<file path="src/rtl/matrix_pkg.sv">
// Shared definitions for the matrix data loader: default geometry, base
// addresses and the loader FSM state encoding.
package matrix_pkg;

    localparam int DEF_DATA_W    = 32;
    localparam int DEF_ADDR_W    = 10;
    localparam int DEF_A_WORDS   = 4;
    localparam int DEF_ROW_WORDS = 7;
    localparam int DEF_N_ROWS    = 28;
    localparam int DEF_A_BASE    = 0;
    localparam int DEF_ROW_BASE  = 16;

    typedef enum logic [2:0] {
        ST_IDLE     = 3'd0,
        ST_LOAD_A   = 3'd1,
        ST_LOAD_ROW = 3'd2,
        ST_WAIT_BUF = 3'd3,
        ST_DONE     = 3'd4
    } state_e;

    function automatic int max_int(input int a, input int b);
        return (a > b) ? a : b;
    endfunction

endpackage

</file>
<file path="src/rtl/matrix_data_loader_if.sv">
// Controller/SRAM/ALU-facing signal bundle of the matrix data loader.
// The loader is the slave; the surrounding controller and memory are the master.
interface matrix_data_loader_if
    import matrix_pkg::*;
#(
    parameter int DATA_W    = DEF_DATA_W,
    parameter int ADDR_W    = DEF_ADDR_W,
    parameter int A_WORDS   = DEF_A_WORDS,
    parameter int ROW_WORDS = DEF_ROW_WORDS
);
    logic                          load_A_en;
    logic                          load_en;
    logic                          row_finish;
    logic                          mem_ry;
    logic [DATA_W-1:0]             mem_rdata;
    logic                          mem_en;
    logic [ADDR_W-1:0]             mem_addr;
    logic                          load_A_done;
    logic                          load_done;
    logic [DATA_W*A_WORDS-1:0]     a_data;
    logic [DATA_W*ROW_WORDS-1:0]   row_data;
    logic                          row_valid;

    modport slave (
        input  load_A_en, load_en, row_finish, mem_ry, mem_rdata,
        output mem_en, mem_addr, load_A_done, load_done, a_data, row_data, row_valid
    );

    modport master (
        output load_A_en, load_en, row_finish, mem_ry, mem_rdata,
        input  mem_en, mem_addr, load_A_done, load_done, a_data, row_data, row_valid
    );

endinterface

</file>
<file path="src/rtl/row_pingpong_buf.sv">
// Two-entry row buffer: the loader fills buffer[wr_sel] word by word while the
// ALU consumes buffer[rd_sel]; full flags gate both sides.
module row_pingpong_buf #(
    parameter int DATA_W    = 32,
    parameter int ROW_WORDS = 7,
    parameter int IDX_W     = 3
) (
    input  logic                        clk,
    input  logic                        rst,
    input  logic                        clr,
    input  logic                        we,
    input  logic [IDX_W-1:0]            wr_idx,
    input  logic [DATA_W-1:0]           wr_data,
    input  logic                        commit,
    input  logic                        row_finish,
    output logic                        wr_sel,
    output logic [1:0]                  full_nxt,
    output logic                        row_valid,
    output logic [DATA_W*ROW_WORDS-1:0] row_data
);

    logic [DATA_W*ROW_WORDS-1:0] mem_r [2];
    logic [1:0]                  full_r;
    logic                        wr_sel_r;
    logic                        rd_sel_r;
    logic                        rel_s;
    logic [1:0]                  full_nxt_s;

    assign rel_s = row_finish & full_r[rd_sel_r];

    // Next-cycle full flags; a release and a commit on different buffers both apply
    always_comb begin
        full_nxt_s = full_r;
        if (clr) begin
            full_nxt_s = 2'b00;
        end else begin
            if (commit) begin
                full_nxt_s[wr_sel_r] = 1'b1;
            end else begin
                full_nxt_s[wr_sel_r] = full_r[wr_sel_r];
            end
            if (rel_s) begin
                full_nxt_s[rd_sel_r] = 1'b0;
            end else begin
                full_nxt_s[rd_sel_r] = full_nxt_s[rd_sel_r];
            end
        end
    end

    // Full flags and buffer selectors
    always_ff @(posedge clk or negedge rst) begin
        if (!rst) begin
            full_r   <= 2'b00;
            wr_sel_r <= 1'b0;
            rd_sel_r <= 1'b0;
        end else begin
            full_r <= full_nxt_s;
            if (clr) begin
                wr_sel_r <= 1'b0;
                rd_sel_r <= 1'b0;
            end else begin
                if (commit) begin
                    wr_sel_r <= ~wr_sel_r;
                end
                if (rel_s) begin
                    rd_sel_r <= ~rd_sel_r;
                end
            end
        end
    end

    // Row storage write port
    always_ff @(posedge clk or negedge rst) begin
        if (!rst) begin
            mem_r[0] <= '0;
            mem_r[1] <= '0;
        end else if (we && !clr) begin
            mem_r[wr_sel_r][int'(wr_idx)*DATA_W +: DATA_W] <= wr_data;
        end
    end

    assign wr_sel    = wr_sel_r;
    assign full_nxt  = full_nxt_s;
    assign row_valid = full_r[rd_sel_r];
    assign row_data  = mem_r[rd_sel_r];

endmodule

</file>
<file path="src/rtl/matrix_data_loader.sv">
// Memory-side responder to the matrix controller: fetches coefficient block A,
// then streams image rows from SRAM into a ping-pong buffer for the ALU.
module matrix_data_loader
    import matrix_pkg::*;
#(
    parameter int DATA_W    = DEF_DATA_W,
    parameter int ADDR_W    = DEF_ADDR_W,
    parameter int A_WORDS   = DEF_A_WORDS,
    parameter int ROW_WORDS = DEF_ROW_WORDS,
    parameter int N_ROWS    = DEF_N_ROWS,
    parameter int A_BASE    = DEF_A_BASE,
    parameter int ROW_BASE  = DEF_ROW_BASE
) (
    input  logic                 clk,
    input  logic                 rst,
    matrix_data_loader_if.slave  bus
);

    localparam int CNT_W  = $clog2(max_int(A_WORDS, ROW_WORDS) + 1);
    localparam int RIDX_W = $clog2(N_ROWS + 1);

    state_e                    state_r;
    state_e                    state_s;
    logic [CNT_W-1:0]          issue_cnt_r;
    logic [CNT_W-1:0]          cap_cnt_r;
    logic [CNT_W-1:0]          words_s;
    logic [RIDX_W-1:0]         row_idx_r;
    logic [RIDX_W-1:0]         row_idx_inc_s;
    logic                      cap_pend_r;
    logic                      mem_en_r;
    logic [ADDR_W-1:0]         mem_addr_r;
    logic [ADDR_W-1:0]         start_addr_s;
    logic                      load_A_done_r;
    logic                      load_done_r;
    logic [DATA_W*A_WORDS-1:0] a_data_r;
    logic                      accept_s;
    logic                      abort_s;
    logic                      capture_s;
    logic                      last_cap_s;
    logic                      a_last_s;
    logic                      row_last_s;
    logic                      start_s;
    logic                      buf_we_s;
    logic                      wr_sel_s;
    logic [1:0]                full_nxt_s;

    // Row start address wraps modulo 2^ADDR_W by truncation
    function automatic logic [ADDR_W-1:0] row_addr(input logic [RIDX_W-1:0] idx);
        logic [31:0] a;
        a = 32'(ROW_BASE) + 32'(idx) * 32'(ROW_WORDS);
        return a[ADDR_W-1:0];
    endfunction

    assign accept_s      = mem_en_r & bus.mem_ry;
    assign abort_s       = (state_r != ST_IDLE) & ~bus.load_en;
    assign capture_s     = cap_pend_r & ~abort_s;
    assign last_cap_s    = capture_s & (cap_cnt_r == (words_s - CNT_W'(1)));
    assign a_last_s      = last_cap_s & (state_r == ST_LOAD_A);
    assign row_last_s    = last_cap_s & (state_r == ST_LOAD_ROW);
    assign buf_we_s      = capture_s & (state_r == ST_LOAD_ROW);
    assign row_idx_inc_s = row_idx_r + RIDX_W'(1);

    // Burst length of the current fetch phase
    always_comb begin
        if (state_r == ST_LOAD_A) begin
            words_s = CNT_W'(A_WORDS);
        end else begin
            words_s = CNT_W'(ROW_WORDS);
        end
    end

    // Next-state and fetch-start decode
    always_comb begin
        state_s      = state_r;
        start_s      = 1'b0;
        start_addr_s = '0;
        if (abort_s) begin
            state_s = ST_IDLE;
        end else begin
            case (state_r)
                ST_IDLE: begin
                    if (bus.load_A_en) begin
                        state_s      = ST_LOAD_A;
                        start_s      = 1'b1;
                        start_addr_s = ADDR_W'(A_BASE);
                    end else begin
                        state_s = ST_IDLE;
                    end
                end
                ST_LOAD_A: begin
                    if (a_last_s) begin
                        state_s      = ST_LOAD_ROW;
                        start_s      = 1'b1;
                        start_addr_s = row_addr(row_idx_r);
                    end else begin
                        state_s = ST_LOAD_A;
                    end
                end
                ST_LOAD_ROW: begin
                    if (!row_last_s) begin
                        state_s = ST_LOAD_ROW;
                    end else if (row_idx_inc_s == RIDX_W'(N_ROWS)) begin
                        state_s = ST_DONE;
                    end else if (full_nxt_s[~wr_sel_s]) begin
                        state_s = ST_WAIT_BUF;
                    end else begin
                        state_s      = ST_LOAD_ROW;
                        start_s      = 1'b1;
                        start_addr_s = row_addr(row_idx_inc_s);
                    end
                end
                ST_WAIT_BUF: begin
                    if (!full_nxt_s[wr_sel_s]) begin
                        state_s      = ST_LOAD_ROW;
                        start_s      = 1'b1;
                        start_addr_s = row_addr(row_idx_r);
                    end else begin
                        state_s = ST_WAIT_BUF;
                    end
                end
                ST_DONE: begin
                    state_s = ST_DONE;
                end
                default: begin
                    state_s = ST_IDLE;
                end
            endcase
        end
    end

    // FSM state register
    always_ff @(posedge clk or negedge rst) begin
        if (!rst) begin
            state_r <= ST_IDLE;
        end else begin
            state_r <= state_s;
        end
    end

    // Read issue, capture tracking and completion pulses; abort drops in-flight data
    always_ff @(posedge clk or negedge rst) begin
        if (!rst) begin
            mem_en_r      <= 1'b0;
            mem_addr_r    <= '0;
            issue_cnt_r   <= '0;
            cap_cnt_r     <= '0;
            cap_pend_r    <= 1'b0;
            row_idx_r     <= '0;
            load_A_done_r <= 1'b0;
            load_done_r   <= 1'b0;
        end else if (abort_s) begin
            mem_en_r      <= 1'b0;
            issue_cnt_r   <= '0;
            cap_cnt_r     <= '0;
            cap_pend_r    <= 1'b0;
            row_idx_r     <= '0;
            load_A_done_r <= 1'b0;
            load_done_r   <= 1'b0;
        end else begin
            cap_pend_r    <= accept_s;
            load_A_done_r <= a_last_s;
            load_done_r   <= row_last_s;
            if (start_s) begin
                mem_en_r    <= 1'b1;
                mem_addr_r  <= start_addr_s;
                issue_cnt_r <= '0;
            end else if (accept_s) begin
                if (issue_cnt_r == (words_s - CNT_W'(1))) begin
                    mem_en_r    <= 1'b0;
                    issue_cnt_r <= '0;
                end else begin
                    issue_cnt_r <= issue_cnt_r + CNT_W'(1);
                    mem_addr_r  <= mem_addr_r + ADDR_W'(1);
                end
            end
            if (capture_s) begin
                if (last_cap_s) begin
                    cap_cnt_r <= '0;
                end else begin
                    cap_cnt_r <= cap_cnt_r + CNT_W'(1);
                end
            end
            if (row_last_s) begin
                row_idx_r <= row_idx_inc_s;
            end
        end
    end

    // Coefficient block; kept across an aborted session
    always_ff @(posedge clk or negedge rst) begin
        if (!rst) begin
            a_data_r <= '0;
        end else if (capture_s && (state_r == ST_LOAD_A)) begin
            a_data_r[int'(cap_cnt_r)*DATA_W +: DATA_W] <= bus.mem_rdata;
        end
    end

    row_pingpong_buf #(
        .DATA_W    (DATA_W),
        .ROW_WORDS (ROW_WORDS),
        .IDX_W     (CNT_W)
    ) u_row_buf (
        .clk        (clk),
        .rst        (rst),
        .clr        (abort_s),
        .we         (buf_we_s),
        .wr_idx     (cap_cnt_r),
        .wr_data    (bus.mem_rdata),
        .commit     (row_last_s),
        .row_finish (bus.row_finish),
        .wr_sel     (wr_sel_s),
        .full_nxt   (full_nxt_s),
        .row_valid  (bus.row_valid),
        .row_data   (bus.row_data)
    );

    assign bus.mem_en      = mem_en_r;
    assign bus.mem_addr    = mem_addr_r;
    assign bus.load_A_done = load_A_done_r;
    assign bus.load_done   = load_done_r;
    assign bus.a_data      = a_data_r;

endmodule

</file>
<file path="src/flat_wrapper.sv">
// flat-port wrapper written by rule: the top's interface ports become plain ports
module matrix_data_loader_flat import matrix_pkg::*;
#(
    parameter int DATA_W    = DEF_DATA_W,
    parameter int ADDR_W    = DEF_ADDR_W,
    parameter int A_WORDS   = DEF_A_WORDS,
    parameter int ROW_WORDS = DEF_ROW_WORDS,
    parameter int N_ROWS    = DEF_N_ROWS,
    parameter int A_BASE    = DEF_A_BASE,
    parameter int ROW_BASE  = DEF_ROW_BASE
)
  (clk, rst, bus_load_A_en, bus_load_en, bus_row_finish, bus_mem_ry, bus_mem_rdata, bus_mem_en, bus_mem_addr, bus_load_A_done, bus_load_done, bus_a_data, bus_row_data, bus_row_valid);
  matrix_data_loader_if #(.DATA_W(DATA_W), .ADDR_W(ADDR_W), .A_WORDS(A_WORDS), .ROW_WORDS(ROW_WORDS)) bus_i ();
  input  logic clk;
  input  logic rst;
  input wire logic [$bits(bus_i.load_A_en)-1:0] bus_load_A_en;
  input wire logic [$bits(bus_i.load_en)-1:0] bus_load_en;
  input wire logic [$bits(bus_i.row_finish)-1:0] bus_row_finish;
  input wire logic [$bits(bus_i.mem_ry)-1:0] bus_mem_ry;
  input wire logic [$bits(bus_i.mem_rdata)-1:0] bus_mem_rdata;
  output wire logic [$bits(bus_i.mem_en)-1:0] bus_mem_en;
  output wire logic [$bits(bus_i.mem_addr)-1:0] bus_mem_addr;
  output wire logic [$bits(bus_i.load_A_done)-1:0] bus_load_A_done;
  output wire logic [$bits(bus_i.load_done)-1:0] bus_load_done;
  output wire logic [$bits(bus_i.a_data)-1:0] bus_a_data;
  output wire logic [$bits(bus_i.row_data)-1:0] bus_row_data;
  output wire logic [$bits(bus_i.row_valid)-1:0] bus_row_valid;
  assign bus_i.load_A_en = bus_load_A_en;
  assign bus_i.load_en = bus_load_en;
  assign bus_i.row_finish = bus_row_finish;
  assign bus_i.mem_ry = bus_mem_ry;
  assign bus_i.mem_rdata = bus_mem_rdata;
  assign bus_mem_en = bus_i.mem_en;
  assign bus_mem_addr = bus_i.mem_addr;
  assign bus_load_A_done = bus_i.load_A_done;
  assign bus_load_done = bus_i.load_done;
  assign bus_a_data = bus_i.a_data;
  assign bus_row_data = bus_i.row_data;
  assign bus_row_valid = bus_i.row_valid;
  matrix_data_loader #(.DATA_W(DATA_W), .ADDR_W(ADDR_W), .A_WORDS(A_WORDS), .ROW_WORDS(ROW_WORDS), .N_ROWS(N_ROWS), .A_BASE(A_BASE), .ROW_BASE(ROW_BASE)) u_core (.clk(clk), .rst(rst), .bus(bus_i));
endmodule
</file>
<file path="config.mk">
export PLATFORM = ihp-sg13g2
export DESIGN_NAME = matrix_data_loader_flat
export DESIGN_NICKNAME = d
export VERILOG_FILES = /design/src/rtl/matrix_pkg.sv /design/src/rtl/matrix_data_loader_if.sv /design/src/rtl/row_pingpong_buf.sv /design/src/rtl/matrix_data_loader.sv /design/src/flat_wrapper.sv
export SDC_FILE = /design/constraint.sdc
export NUM_CORES = 1
export LEC_CHECK = 0
export BUFFER_PORTS_ARGS = -buffer_cell sg13g2_buf_4
export CORE_MARGIN = 24
export CORE_UTILIZATION = 30
export CTS_CLUSTER_DIAMETER = 60
export DETAILED_ROUTE_END_ITERATION = 10
export HOLD_SLACK_MARGIN = 0.05
export PLACE_DENSITY_LB_ADDON = 0.2
export SLEW_MARGIN = 10
export SYNTH_ARGS = -nofsm -noshare
export SYNTH_HDL_FRONTEND = slang
export SYNTH_SLANG_ARGS = --single-unit
</file>
<file path="constraint.sdc">
create_clock -name clk -period 3.6 [get_ports clk]
set_input_delay 1.08 -clock clk [delete_from_list [all_inputs] [get_ports clk]]
set_output_delay 1.08 -clock clk [all_outputs]
set_load 0.1 [all_outputs]
</file>
### Word-level counts from Yosys, hierarchy flattened

Cells that the tools add are included.

* logic and storage cells: 151
* register bits: 608
* output and inout port bits: 366
* bits of input ports: 38

* bitwise gates (word level): 17
* muxes and demuxes: 73
* reductions and logical operators: 16
* add/subtract/negate cells: 8
* magnitude comparators: 8
* shifts and indexed selects: 4
* eq/ne operators: 8
* multiply operators: 2

Operators with widths (number)
* 2-to-1 mux 224 bit: 4
* bitwise mux 448 bit: 1
* demux 224 bit (select 1 bit): 1
* variable shift 32 x 33 -> 224 bit (first input constant): 1
* indexed part select 32 x 33 -> 224 bit: 1
* bitwise mux 128 bit: 1
* variable shift 32 x 33 -> 128 bit (first input constant): 1
* indexed part select 32 x 33 -> 128 bit: 1
* 2-to-1 mux 10 bit: 8
* 2-to-1 mux 1 bit: 33
* negator 8 -> 33 bit: 1
* 2-to-1 mux 3 bit: 10
* one-hot mux 10 bit (3 select lines): 1
* adder 5 x 8 -> 9 bit (first input constant): 2
* multiplier 5 x 3 -> 8 bit (second input constant): 2
* one-hot mux 3 bit (5 select lines): 1
* 2-to-1 mux 2 bit: 6
* adder 10 x 1 -> 10 bit (second input constant): 1
* 2-to-1 mux 5 bit: 2
* nonzero test 3 bit: 3
* AND 1 bit: 8
* nonzero test 2 bit: 4
* adder 3 x 1 -> 3 bit (second input constant): 2
* == test 3 x 2 -> 1 bit (second input constant): 2
* 24 further kinds: 39

### Longest topological paths before layout

* depth after elaboration: 22
* depth in mapped cells: 13
* mapped depth without buffers: 8

### Hierarchy

Synthesis repeated with hierarchy kept, for this count alone.

* cells, all modules: 1837
* area total of the unflattened synthesis: 48691.0 µm²

Modules (own cells, without submodules)
* row_pingpong_buf: area each 36229.9 µm², instances 1, cells an instance 1308, sequential area each 22142.9 µm²
* matrix_data_loader: area each 12461.1 µm², instances 1, cells an instance 529, sequential area each 7642.3 µm²

### Worst setup path after synthesis

No wires, ideal clock.

* kind: register to output
* from: register u_core.u_row_buf.rd_sel_r
* to: output port bus_row_data[214]
* required time: 2.520 ns
* buffers on the path: 4
* cell stages (with the launch flop): 6
* slack: 1.025 ns
* arrival time: 1.495 ns
* path through: dfrbpq_1 > buf_1 > buf_1 > buf_1 > buf_1 > o21ai_1

* word-level cells in the longest chain between the ends: 4

Ends and longest elaborated chain
* start: declaration: RTL line row_pingpong_buf.sv:25 `logic rd_sel_r;`
* start signal: assignment: RTL line row_pingpong_buf.sv:66 `rd_sel_r <= ~rd_sel_r;`
* inverter 1 -> 2 bit (not written as such): RTL line row_pingpong_buf.sv:85 `assign row_data = mem_r[rd_sel_r];`
* 2-to-1 mux 224 bit (not written as such) (3 in a row): RTL line row_pingpong_buf.sv:85
* end: declaration: RTL line flat_wrapper.sv:26 `output wire logic [$bits(bus_i.row_data)-1:0] bus_row_data;`

No other way between the ends. The select of a mux whose other input is x is not followed.

### Worst setup path after layout

* from: register u_core.u_row_buf.rd_sel_r
* to: output port bus_row_data[203]

The elaborated chain is that of the path after synthesis.

==> flow_summary.toml <==
[run_status]
run_status = "complete, but fails checks"
failing_checks = "fanout limit"

[synthesis]
avgSynthCellArea_um2 = 24.8
summed_instance_area_of_the_synthesized_netlist_mm2 = 0.0485
mapped_nets = 1996
synth_sequential_area_ratio_pct = 61.4
synth_cell_type_count = 40
synth_cells = 1958
synth.ff_latch_count = 608
yosys_warnings = 1

[routing]
drc_errors = 0
finalWirelength_um = 120000
detail_route.first_pass.iterations = 4
vias_per_cell = 6.38
vias = 16800
postRouteAntennaNets = 0
first_iteration_detailed_routing_drc_count = 748
route.detailed.wl_per_inst_um = 45.6

[critical_path]
timing.critical_path.arrival_ps = 1810
rr_startpoint = "u_core.u_row_buf.rd_sel_r$_DFFE_PN0P_"
nature_of_the_critical_path_startpoint = "register"
reg2reg_setup_slack_ps = 1470
worst_ep_required_ps = 2520
cp-end-kind = "primary output"
r2r-end = "u_core.bus.mem_addr[2]$_DFFE_PN0P_"
worstRegToRegCells = 11
crit_type = "reg -> out"
cp_max_fanout = 8

[hold_path]
holdPathEnd = "u_core.u_row_buf.mem_r[434]$_DFFE_PN0P_"
worstHoldPathType = "reg -> reg"
timing.hold.worst.start = "u_core.u_row_buf.mem_r[434]$_DFFE_PN0P_"
min_path_cells = 2

[clock_tree]
clk-insertion-delay-late_ps = 350
htreeDepth = 4
cts-buffers-inserted = 107
post_cts_hold_buffer_count = 0
cts_setup_buffers = 0
cts.reportedPaths.clkPinSlew_ps = 20
tritoncts = "built"
root_buf_cell = "buf_16"
cts_sinks = 608
cts_resized = 0
cts_buffer_depth = 3

[sta]
period_share_pct = 80.4
worst_clock_skew_on_the_final_layout_ps = 7.30
clock.fmax_mhz = 345
hold_violations = 0
setup_tns_ps = 0
final-setup-viol-count = 0
fanout_violations = 1
grt_setup_unrepaired = "no"
worstMarginPinSlew_ps = 1110
timing.slew.headroom_pct = 55.9
timing.final.ws_setup_ps = 706
slew_viol_final = 0
whs_ps = 305
fin_crit_ps = 2890

[floorplan]
placeableCoreArea_mm2 = 0.160
design.portCount = 404
die_width_um = 450
die_height_um = 450
starting_density_of_the_core_pct = 30.4
floorplan.die_area_mm2 = 0.203
well_tap_count = 0
rows = 105

[cells_and_area]
insertedDiodeCount = 0
layout-drive-gt1-share_pct = 23.0
final_nets = 2631
area.growth.synth_to_final_pct = 25.8

[grt]
pin_count_of_the_biggest_net_entering_global_routing = 17
aggregate_global_route_resource_usage_pct = 7.62
number_of_global_route_vias_before_repair = 19100
grt_remaining_overflow = 0
antenna_found_initial = 0
grt_pass1_wl_um = 171000

[job]
maxCapViolations = 0

[pwr]
peakVddDrop_mv = 6.73
power_density_mw_per_mm2 = 340
power.static_leakage_uw = 6.68
power_uw = 20800

[placed_design]
dpl.hpwl_um = 93900
dp_worst_setup_slack_ps = 758
io_buffer_count = 403
place.gp.congestion = 0.573
-- routing by layer --
layer / up-vias / global-route usage, % / wire (µm) / part of all wire [%]
Metal5: - / 0 / 3 / 0.0025
Metal2: 8083 / 17.5 / 61300 / 51
Metal4: 2 / 0.0616 / 1110 / 0.92
Metal3: 131 / 13.3 / 58100 / 48
Metal1: 8626 / - / - / -
-- placed cells by master (no fill, tap or decap), types with 3 or more instances in the layout --
cell,Yosys,final
a21o_1,7,7
a21oi_1,20,20
a221oi_1,4,4
a22oi_1,5,5
and2_1,8,8
buf_1,190,299
buf_16,1,117
buf_2,15,27
buf_4,5,409
buf_8,4,17
dfrbpq_1,608,608
inv_1,49,61
inv_2,0,12
inv_4,0,4
mux2_1,738,738
mux2_2,7,7
nand2_1,58,58
nand2b_1,8,8
nand3_1,45,45
nand3b_1,6,6
nand4_1,6,6
nor2_1,33,33
nor2b_1,6,6
nor3_1,7,7
nor4_1,3,3
o21ai_1,83,83
or2_1,3,3
or4_1,3,3
xnor2_1,15,15
xor2_1,4,4
-- final cells by class --
| class | instances | area [µm²] |
|---|---|---|
| clock buffers | 128 | 5570 |
| multi-input cells | 1086 | 16800 |
| repair buffers | 741 | 8490 |
| clock inverters | 28 | 196 |
| fillers | 9430 | 98600 |
| flip-flops and latches | 608 | 29800 |
| inverters | 49 | 267 |
-- worst max-delay path: stages, from the launching register on --
cell	delay, ps
dfrbpq_1	330
buf_2	200
buf_1	220
buf_1	270
nand2_1	90
o21ai_1	110
buf_4	240
-- sequential cells by signal (all words and copies together) (netlist names) --
register,flops
u_core.u_row_buf.mem_r,448
u_core.bus.a_data,128
u_core.bus.mem_addr,10
u_core.row_idx_r,5
u_core.cap_cnt_r,3
u_core.issue_cnt_r,3
u_core.state_r,3
u_core.u_row_buf.full_r,2
u_core.bus.load_A_done,1
u_core.bus.load_done,1
u_core.bus.mem_en,1
u_core.cap_pend_r,1
u_core.u_row_buf.rd_sel_r,1
u_core.u_row_buf.wr_sel,1
-- cells by family after synthesis --
group | after synthesis | synth area share, %
simple gates | 202 | 3.72
buf+inv | 264 | 4.11
flops | 608 | 61.4
mux | 745 | 27.9
xor+xnor | 19 | 0.568
compound gates | 120 | 2.37
-- worst max-delay path by stage --
stage / from / end / slack (ps)
after CTS: u_core.u_row_buf.rd_sel_r$_DFFE_PN0P_ / bus_row_data[203] / 600
final: u_core.u_row_buf.rd_sel_r$_DFFE_PN0P_ / bus_row_data[203] / 710
after global routing: u_core.u_row_buf.rd_sel_r$_DFFE_PN0P_ / bus_row_data[203] / 510
after global placement: bus_load_en / u_core.bus.a_data[24]$_DFFE_PN0P_ / 760
after floorplan: u_core.u_row_buf.rd_sel_r$_DFFE_PN0P_ / bus_row_data[214] / 1030
after detailed placement: bus_load_en / u_core.bus.a_data[27]$_DFFE_PN0P_ / 760
-- where the power goes --
part / internal, µW / switching [µW]
Combinational: 921 / 2420
Clock: 4970 / 2300
Sequential: 9900 / 257
Total: 15800 / 4980
-- cell usage after synthesis --
cell / number / share of area, %
o21ai_1: 83 / 1.6
and2_1: 8 / 0.15
nor4_1: 3 / 0.067
nor2b_1: 6 / 0.11
buf_2: 15 / 0.28
nand2b_2: 2 / 0.060
nand2_1: 58 / 0.87
and3_1: 1 / 0.026
buf_16: 1 / 0.093
mux2_2: 7 / 0.29
nor2_1: 33 / 0.49
or2_1: 3 / 0.056
nand3_1: 45 / 0.84
buf_1: 190 / 2.8
and4_1: 1 / 0.030
nor3_2: 2 / 0.067
xor2_1: 4 / 0.12
mux2_1: 738 / 28
a21o_1: 7 / 0.18
nor2_2: 2 / 0.045
buf_8: 4 / 0.19
nor3_1: 7 / 0.13
and3_2: 1 / 0.026
a221oi_1: 4 / 0.12
nor4_2: 2 / 0.090
buf_4: 5 / 0.15
inv_1: 49 / 0.55
a21oi_1: 20 / 0.37
xnor2_1: 15 / 0.45
or2_2: 1 / 0.022
or4_1: 3 / 0.090
nand4_1: 6 / 0.13
a22oi_1: 5 / 0.11
nand2_2: 1 / 0.022
a21oi_2: 1 / 0.030
nand2b_1: 8 / 0.15
or3_1: 2 / 0.052
nor2b_2: 1 / 0.026
dfrbpq_1: 608 / 61
nand3b_1: 6 / 0.16
-- per-stage QoR --
| step | instance area, µm² | utilization [%] | cells |
|---|---|---|---|
| floorplan | 48500 | - | 1958 |
| global placement | 55300 | 34.6 | 2484 |
| detailed placement | 55300 | 34.6 | 2484 |
| CTS | 61100 | 38.3 | 2640 |
| global route | 61100 | 38.3 | 2640 |
| finish | 61100 | 38.3 | 2640 |
No activity file was read; power rests on OpenSTA's default activity.
